[src/rtl/x9_pkg.sv]
// Shared definitions for the X9 core: sequencer state encoding and the
// default widths used by the sequencer, instruction ROM and top level.
package x9_pkg;

    // Default program-counter / instruction-address width.
    localparam int PCW_DEF  = 10;
    // Default width of the run performance counters.
    localparam int CNTW_DEF = 16;

    // Run-controller states. IDLE is the all-zero encoding so that a
    // freshly reset sequencer reads back as 0 on the debug state output.
    typedef enum logic [2:0] {
        IDLE  = 3'd0,
        FETCH = 3'd1,
        EXEC  = 3'd2,
        MEM   = 3'd3,
        DONE  = 3'd4
    } seq_state_t;

    // True for the states in which a run is in progress.
    function automatic logic state_is_busy(input seq_state_t s);
        return (s == FETCH) || (s == EXEC) || (s == MEM);
    endfunction

endpackage

[src/rtl/x9_sat_counter.sv]
// Saturating up-counter used for the retired-instruction and cycle
// counters. A synchronous clear wins over increment; once the count
// reaches all-ones it holds there until cleared or reset.
module x9_sat_counter
    import x9_pkg::*;
#(
    parameter int WIDTH = CNTW_DEF
) (
    input  logic             clk,
    input  logic             rst,
    input  logic             clr,
    input  logic             inc,
    output logic [WIDTH-1:0] count
);

    // Counter register: clear has priority, increment stops at all-ones.
    always_ff @(posedge clk or posedge rst) begin
        if (rst) begin
            count <= '0;
        end else if (clr) begin
            count <= '0;
        end else if (inc && (count != {WIDTH{1'b1}})) begin
            count <= count + 1'b1;
        end
    end

endmodule

[src/rtl/x9_sequencer.sv]
// X9 run controller. Steps each instruction through FETCH, EXEC and (for
// lb/sb) MEM, owns the program counter including branch redirection and
// the halt address, gates the register-file and data-memory strobes and
// provides the Req/Ack run handshake plus saturating run counters.
//
// Handshake: Req is only looked at in IDLE; an accepted Req loads PC from
// StartAddr and clears both counters. The run ends when the instruction at
// HaltAddr retires; the following cycle is DONE, where Ack is high for
// exactly one cycle, after which the controller is back in IDLE. Req seen
// while Busy or in DONE is dropped, not queued.
module x9_sequencer
    import x9_pkg::*;
#(
    parameter int PCW  = PCW_DEF,
    parameter int CNTW = CNTW_DEF
) (
    input  logic            Clk,
    input  logic            Reset,
    input  logic            Req,
    input  logic [PCW-1:0]  StartAddr,
    input  logic [PCW-1:0]  HaltAddr,
    input  logic            BranchInst,
    input  logic            MemRead,
    input  logic            MemWrite,
    input  logic            RegWrite,
    input  logic            BranchTaken,
    input  logic [PCW-1:0]  BranchTarget,
    input  logic            MemReady,
    output logic [PCW-1:0]  PC,
    output logic            InstrValid,
    output logic            RegWriteEn,
    output logic            MemReq,
    output logic            MemWe,
    output logic            Busy,
    output logic            Ack,
    output logic [CNTW-1:0] InstrCount,
    output logic [CNTW-1:0] CycleCount,
    output logic [2:0]      dbg_state
);

    seq_state_t     state;
    seq_state_t     state_nxt;

    logic [PCW-1:0] pc_q;
    logic [PCW-1:0] pc_nxt;
    logic [PCW-1:0] pc_adv;

    // Memory-instruction flags captured in EXEC so MEM does not depend on
    // the decoder outputs staying stable while the access is pending.
    logic           mrd;
    logic           mwr;
    logic           rw;
    logic           latch_en;

    logic           retire;
    logic           cnt_clr;
    logic           mem_op;

    assign mem_op = MemRead | MemWrite;

    // State register.
    always_ff @(posedge Clk or posedge Reset) begin
        if (Reset) begin
            state <= IDLE;
        end else begin
            state <= state_nxt;
        end
    end

    // Program counter and latched memory-instruction flags.
    always_ff @(posedge Clk or posedge Reset) begin
        if (Reset) begin
            pc_q <= '0;
            mrd  <= 1'b0;
            mwr  <= 1'b0;
            rw   <= 1'b0;
        end else begin
            pc_q <= pc_nxt;
            if (latch_en) begin
                mrd <= MemRead;
                mwr <= MemWrite;
                rw  <= RegWrite;
            end
        end
    end

    // Next-state, PC update and per-state output decode.
    always_comb begin
        state_nxt  = state;
        pc_nxt     = pc_q;
        pc_adv     = pc_q + 1'b1;
        latch_en   = 1'b0;
        retire     = 1'b0;
        cnt_clr    = 1'b0;
        InstrValid = 1'b0;
        RegWriteEn = 1'b0;
        MemReq     = 1'b0;
        MemWe      = 1'b0;
        Ack        = 1'b0;

        case (state)
            IDLE: begin
                if (Req) begin
                    pc_nxt    = StartAddr;
                    cnt_clr   = 1'b1;
                    state_nxt = FETCH;
                end
            end

            FETCH: begin
                InstrValid = 1'b1;
                state_nxt  = EXEC;
            end

            EXEC: begin
                if (mem_op) begin
                    latch_en  = 1'b1;
                    state_nxt = MEM;
                end else begin
                    retire     = 1'b1;
                    RegWriteEn = RegWrite;
                    if (BranchInst && BranchTaken) begin
                        pc_adv = BranchTarget;
                    end
                end
            end

            MEM: begin
                MemReq = 1'b1;
                MemWe  = mwr;
                if (MemReady) begin
                    retire = 1'b1;
                    // A combined read+write is treated as a store, so the
                    // register file is never written for it.
                    RegWriteEn = rw & mrd & ~mwr;
                end
            end

            DONE: begin
                Ack       = 1'b1;
                state_nxt = IDLE;
            end

            default: begin
                state_nxt = IDLE;
            end
        endcase

        // Retiring the halt instruction freezes PC at HaltAddr and ends the
        // run; anything else moves on to the next fetch.
        if (retire) begin
            if (pc_q == HaltAddr) begin
                state_nxt = DONE;
            end else begin
                state_nxt = FETCH;
                pc_nxt    = pc_adv;
            end
        end
    end

    assign Busy      = state_is_busy(state);
    assign PC        = pc_q;
    assign dbg_state = state;

    x9_sat_counter #(
        .WIDTH (CNTW)
    ) u_instr_cnt (
        .clk   (Clk),
        .rst   (Reset),
        .clr   (cnt_clr),
        .inc   (retire),
        .count (InstrCount)
    );

    x9_sat_counter #(
        .WIDTH (CNTW)
    ) u_cycle_cnt (
        .clk   (Clk),
        .rst   (Reset),
        .clr   (cnt_clr),
        .inc   (Busy),
        .count (CycleCount)
    );

endmodule

[config.mk]
export PLATFORM = asap7
export DESIGN_NAME = x9_sequencer
export DESIGN_NICKNAME = d
export VERILOG_FILES = /design/src/rtl/x9_pkg.sv /design/src/rtl/x9_sat_counter.sv /design/src/rtl/x9_sequencer.sv
export SDC_FILE = /design/constraint.sdc
export NUM_CORES = 1
export LEC_CHECK = 0
export BUFFER_PORTS_ARGS = -buffer_cell BUFx2_ASAP7_75t_R
export CAP_MARGIN = 40
export CORE_MARGIN = 0.75
export CORE_UTILIZATION = 60
export CORNER = TC
export CTS_BUF_LIST = BUFx4_ASAP7_75t_R BUFx8_ASAP7_75t_R
export DETAILED_ROUTE_END_ITERATION = 12
export GPL_ROUTABILITY_DRIVEN = 0
export PLACE_DENSITY = 0.9
export SETUP_SLACK_MARGIN = 50.0
export SYNTH_ARGS = -nofsm -noshare
export SYNTH_HDL_FRONTEND = slang
export SYNTH_SLANG_ARGS = --single-unit
[constraint.sdc]
# times in ps, capacitances in fF
create_clock -name Clk -period 950 [get_ports Clk]
set_input_delay 95 -clock Clk [delete_from_list [all_inputs] [get_ports Clk]]
set_output_delay 95 -clock Clk [all_outputs]
set_load 5 [all_outputs]
==> results.sh, run 1 <==
export IMPL_leakage_nw=40.58
export IMPL_crit_arrival_ps=323
export IMPL_fin_tns_setup_ps=0
export IMPL_clockBufferDepth=2
export IMPL_maxCapViolations=0
export IMPL_power_density_nw_per_um2=5641
export IMPL_fin_nets=520
export IMPL_grt_pass1_vias=3660
export IMPL_rows=32
export IMPL_synth_comb_area_leader="simple AND/OR/NAND/NOR gates"
export IMPL_outcome="complete, no violations"
export IMPL_yosysSeqAreaShare_pct=38.91
export IMPL_cp_end_kind="primary output"
export IMPL_drive_gt1_share_pct=35.27
export IMPL_synthToLayoutAreaGrowth_pct=20.92
export IMPL_start_util_pct=61.48
export IMPL_start_kind="flip-flop"
export IMPL_coreArea_um2=76.05
export IMPL_skew_ps=4.126
export IMPL_die_h_um=10.33
export IMPL_cts_buffers=5
export IMPL_yosys_warnings=1
export IMPL_setup_violations=0
export IMPL_ir_drop_uv=1436
export IMPL_synth_area_per_cell_um2=0.1313
export IMPL_path_class="flip-flop to primary output"
export IMPL_vias_per_cell=7.011
export IMPL_gr_usage_all_layers_pct=11.15
export IMPL_first_pass_iters=4
export IMPL_vias=3828
export IMPL_synth_simple_area_share_pct=24.91
export IMPL_chipWidth_um=10.33
export IMPL_async_flop_share_pct=100.0
export IMPL_ys_types=31
export IMPL_tritoncts="done"
export IMPL_max_freq_mhz=2390
export IMPL_ys_ff_latch=48
export IMPL_layout_common_cells="BUFx2 (89), INVx1 (54), DFFASRHQNx1 (48), TIEHIx1 (48)"
export IMPL_fin_area_um2=56.54
export IMPL_synthTopCellsByArea="DFFASRHQNx1 (39%), INVx1 (5.1%), XNOR2x2 (4.8%), OAI21x1 (4.7%), AND2x2 (4.7%)"
export IMPL_cts_setup_buffers=0
export IMPL_synthXorXnorAreaFrac_pct=5.519
export IMPL_pre_cts_ws_ps=576.3
export IMPL_yosys_area_top_type="DFFASRHQNx1"
export IMPL_finish_utilization_pct=74.35
export IMPL_grt_first_pass_wirelength_mm=1.601
export IMPL_setup_slack_ps=531.6
export IMPL_drc=0
export IMPL_routed_wl_m4_um=106
export IMPL_drv_slew=0
export IMPL_cp_max_fo=8
export IMPL_grt_overflow=0
export IMPL_die_area_um2=106.6
export IMPL_cts_resized_gates=0
export IMPL_seq_area_um2=18.20
export IMPL_ant_nets=0
export IMPL_dr_wl_m3_um=502
export IMPL_cts_htree_levels=2
export IMPL_ys_flop_type="DFFASRHQNx1"
export IMPL_slew_headroom_pct=34.41
export IMPL_antennaDiodeCount=0
export IMPL_final_hold_viol_count=0
export IMPL_io_buffer_count=89
export IMPL_ctsHoldBuffers=0
export IMPL_rsz0062_at_grt="no"
export IMPL_netlist_instances=356
export IMPL_n_fill_cell=397
export IMPL_cts_sinks=48
export IMPL_synth_compound_gate_area_share_pct=22.20
export IMPL_layout_worst_path_cycle_share_pct=44.04
export IMPL_rrSetupSlack_ps=574
export IMPL_drt_m2_wl_um=334
export IMPL_fin_crit_ps=418.4
export IMPL_layout_cells_most_common="BUFx2"
export IMPL_boundaryPins=90
export IMPL_synth_area_um2=46.76
export IMPL_hold_path_class="primary input to flip-flop"
export IMPL_drt_wl_total_um=972
export IMPL_post_dp_hpwl_um=745
export IMPL_dpl_instance_area_um2=55.68
export IMPL_cp_required_ps=855
export IMPL_clkSlewWorstSetupHoldPaths_ps=27
export IMPL_grt_start_max_net_pins=49
export IMPL_clkLatencyLatePin_ps=59
export IMPL_tightest_slew_ps=209.9
export IMPL_holdWs_ps=58.96
export IMPL_synth_fa_ha_area_share_pct=0
export IMPL_drt_initial_drc_count=118
export IMPL_cts_root_buf="BUFx4"
export IMPL_multi_input_area_um2=24.61
export IMPL_synthDominantCellAreaShare_pct=38.91
export IMPL_routedWlPerCell_um=1.780
## where the power goes
group	internal, mW	leakage [nW]	total, mW	switching (mW)
Sequential	0.0758	7.73	0.103	0.0267
Clock	0.0142	1.04	0.0346	0.0204
Combinational	0.0853	31.8	0.182	0.0965
Total	0.175	40.6	0.319	0.144
## final timing paths
check,start,to,depth (start not counted)
setup / recovery,dbg_state[2],RegWriteEn,5
hold / removal,RegWrite,rw,2
setup reg to reg,u_cycle_cnt.count[3],u_cycle_cnt.count[10],5
hold reg to reg,u_instr_cnt.count[15],u_instr_cnt.count[15],1
max in group asynchronous,Reset,u_instr_cnt.count[5],2
min in group asynchronous,Reset,u_cycle_cnt.count[11],2
## layer usage
metal | up-vias | part of all wire, % | global-route usage, %
M3 | 294 | 52 | 23.49
M6 | 0 | 0 | 0
M1 | 1432 | - | -
M4 | 59 | 11 | 2.921
M5 | 0 | 3.1 | 2.695
M7 | - | 0 | 0
M2 | 2043 | 34 | 24.93
## kinds of logic after synthesis
kind of cell / after synthesis
other cells: 1
simple gates: 126
compound gates: 92
buf+inv: 73
xor+xnor: 16
flops: 48
## through the flow
stage / power [mW] / std cells
floorplan: 0.2533 / 403
global placement: 0.2830 / 538
detailed placement: 0.2855 / 538
CTS: 0.3189 / 546
global route: 0.3301 / 546
finish: 0.3189 / 546
## area by class of cell
cell class	count	area share, %
clock buffers	6	1.212
clock inverters	2	0.3094
inverters	55	4.281
multi-input cells	234	43.53
flip-flops and latches	48	32.18
well taps	64	3.301
tie cells	48	3.713
repair buffers	89	11.47
## synth_stat cells, drive strengths merged, types with 14 or more instances
cell type and instances:
AND2 25, OR4 17, XNOR2 15, OA21 14, DFFASRHQN 48, AO21 24, BUF 18, OR3 26
INV 55, OAI21 19, AND3 21
## flip-flops by register name, indices dropped and copies added (netlist names)
signal             flops
mwr                    1
u_instr_cnt.count     16
dbg_state              3
mrd                    1
u_cycle_cnt.count     16
PC                    10
rw                     1
## worst max-delay path, stage by stage, from the launching register on
cell and delay [ps]:
DFFASRHQNx1 89, INVx1 26, OR4x1 62, OR4x1 49
OAI21x1 10, BUFx2 30
Power figures use the tool's default switching activity.
==> run 2: changes to the inputs <==
--- a/config.mk
+++ b/config.mk
@@ -8,12 +8,12 @@
 export BUFFER_PORTS_ARGS = -buffer_cell BUFx2_ASAP7_75t_R
 export CAP_MARGIN = 40
 export CORE_MARGIN = 0.75
-export CORE_UTILIZATION = 60
+export CORE_UTILIZATION = 56
 export CORNER = TC
 export CTS_BUF_LIST = BUFx4_ASAP7_75t_R BUFx8_ASAP7_75t_R
 export DETAILED_ROUTE_END_ITERATION = 12
 export GPL_ROUTABILITY_DRIVEN = 0
-export PLACE_DENSITY = 0.9
+export PLACE_DENSITY = 0.85
 export SETUP_SLACK_MARGIN = 50.0
 export SYNTH_ARGS = -nofsm -noshare
 export SYNTH_HDL_FRONTEND = slang
==> constraint.sdc (replaced) <==
# times in ps, capacitances in fF
create_clock -name Clk -period 390 [get_ports Clk]
set_input_delay 39 -clock Clk [delete_from_list [all_inputs] [get_ports Clk]]
set_output_delay 39 -clock Clk [all_outputs]
set_load 5 [all_outputs]
==> results.sh, run 2 (synthesis results as in run 1) <==
export IMPL_outcome="complete, no violations"
export IMPL_grt_start_max_net_pins=49
export IMPL_clkSlewWorstSetupHoldPaths_ps=26
export IMPL_ant_nets=0
export IMPL_n_fill_cell=432
export IMPL_crit_arrival_ps=371
export IMPL_finalPower_mw=0.7982
export IMPL_fin_tns_setup_ps=0
export IMPL_skew_ps=3.831
export IMPL_cts_root_buf="BUFx4"
export IMPL_drv_slew=0
export IMPL_layout_worst_path_cycle_share_pct=85.30
export IMPL_layout_cells_most_common="BUFx2"
export IMPL_antennaDiodeCount=0
export IMPL_clkLatencyLatePin_ps=58
export IMPL_drt_wl_total_um=979
export IMPL_dr_wl_m3_um=497
export IMPL_vias=3857
export IMPL_tritoncts="done"
export IMPL_cts_buffers=5
export IMPL_max_freq_mhz=3006
export IMPL_cts_htree_levels=2
export IMPL_clockBufferDepth=2
export IMPL_grt_pass1_vias=3720
export IMPL_die_area_um2=113.1
export IMPL_drt_initial_drc_count=134
export IMPL_start_util_pct=57.50
export IMPL_slew_headroom_pct=34.49
export IMPL_boundaryPins=90
export IMPL_tightest_slew_ps=209.6
export IMPL_fin_nets=530
export IMPL_cts_sinks=48
export IMPL_cp_max_fo=7
export IMPL_synthToLayoutAreaGrowth_pct=23.11
export IMPL_rr_worst_depth=6
export IMPL_critPathLaunch="u_cycle_cnt.count[0]"
export IMPL_chipWidth_um=10.64
export IMPL_cp_end_kind="flip-flop"
export IMPL_power_density_nw_per_um2=13870
export IMPL_vias_per_cell=6.912
export IMPL_post_dp_hpwl_um=751
export IMPL_routed_wl_m4_um=133
export IMPL_first_pass_iters=5
export IMPL_start_kind="flip-flop"
export IMPL_drive_gt1_share_pct=36.79
export IMPL_hold_depth=2
export IMPL_final_hold_viol_count=0
export IMPL_die_h_um=10.64
export IMPL_drt_m2_wl_um=307
export IMPL_io_buffer_count=89
export IMPL_rsz0062_at_grt="yes"
export IMPL_maxCapViolations=0
export IMPL_path_class="flip-flop to flip-flop"
export IMPL_ctsHoldBuffers=0
export IMPL_grt_first_pass_wirelength_mm=1.592
export IMPL_routedWlPerCell_um=1.754
export IMPL_gr_usage_all_layers_pct=10.77
export IMPL_setup_violations=0
export IMPL_coreArea_um2=81.31
export IMPL_fin_crit_ps=332.7
export IMPL_cp_required_ps=428
export IMPL_finish_utilization_pct=70.79
export IMPL_layout_common_cells="BUFx2 (89), INVx1 (54), DFFASRHQNx1 (48), TIEHIx1 (48)"
export IMPL_min_from="RegWrite"
export IMPL_ir_drop_uv=3901
export IMPL_leakage_nw=42.23
export IMPL_grt_overflow=0
export IMPL_hold_path_class="primary input to flip-flop"
export IMPL_r2r_start="u_cycle_cnt.count[0]"
export IMPL_rows=33
export IMPL_drc=0
-- run 2: final timing paths --
check / endpoint / slack, ps
max: u_cycle_cnt.count[15] / 57
min: rw / 4
max reg2reg: u_cycle_cnt.count[15] / 57
min reg2reg: u_instr_cnt.count[15] / 62
max in group asynchronous: PC[3] / 320
min in group asynchronous: u_cycle_cnt.count[11] / 27
-- run 2: metrics by stage --
step / hold WS [ps] / setup WS (ps) / instances / area [um2]
CTS: 4.293 / 52.67 / 554 / 57.21
detailed placement: 62.74 / 56.34 / 544 / 56.09
global route: 2.165 / 49.88 / 558 / 57.56
finish: 4.491 / 57.34 / 558 / 57.56
global placement: 61.93 / 60.36 / 544 / 56.09
floorplan: 46.90 / 74.98 / 403 / 48.81
-- run 2: worst max-delay path, cell delays in order (launching register included) --
cell         delay, ps
DFFASRHQNx1         76
OR5x1               62
OR5x1               58
BUFx3               29
OR3x1               38
OR3x1               34
AOI21x1             13
-- run 2: layout make-up --
class	instances	area, um2	area share [%]
clock buffer	7	0.8602	1.494
clock inverter	1	0.07290	0.1266
inverter	55	2.420	4.205
multi-input combinational	234	24.63	42.78
sequential	48	18.20	31.61
tap	66	1.925	3.343
tie	48	2.100	3.647
timing repair buffer	99	7.363	12.79
-- run 2: where the power goes --
group	internal, mW	switching, mW	leakage, nW
Clock	0.0415	0.0465	1.15
Sequential	0.185	0.0614	7.73
Combinational	0.219	0.245	33.3
Total	0.446	0.353	42.2
-- run 2: repair_timing --
item                                    in CTS  in global routing
gates resized for setup                      1                  0
endpoints found under the setup margin       1                  4
pin swaps                                    0                  0
setup buffers                                2                  4
-- run 2: routing by layer --
layer | track usage [%] | up-vias | share of wire [%]
M4 | 2.527 | 65 | 14
M7 | 0 | - | 0
M1 | - | 1451 | -
M6 | 0 | 0 | 0
M2 | 23.23 | 1992 | 31
M3 | 23.32 | 349 | 51
M5 | 3.306 | 0 | 4.1
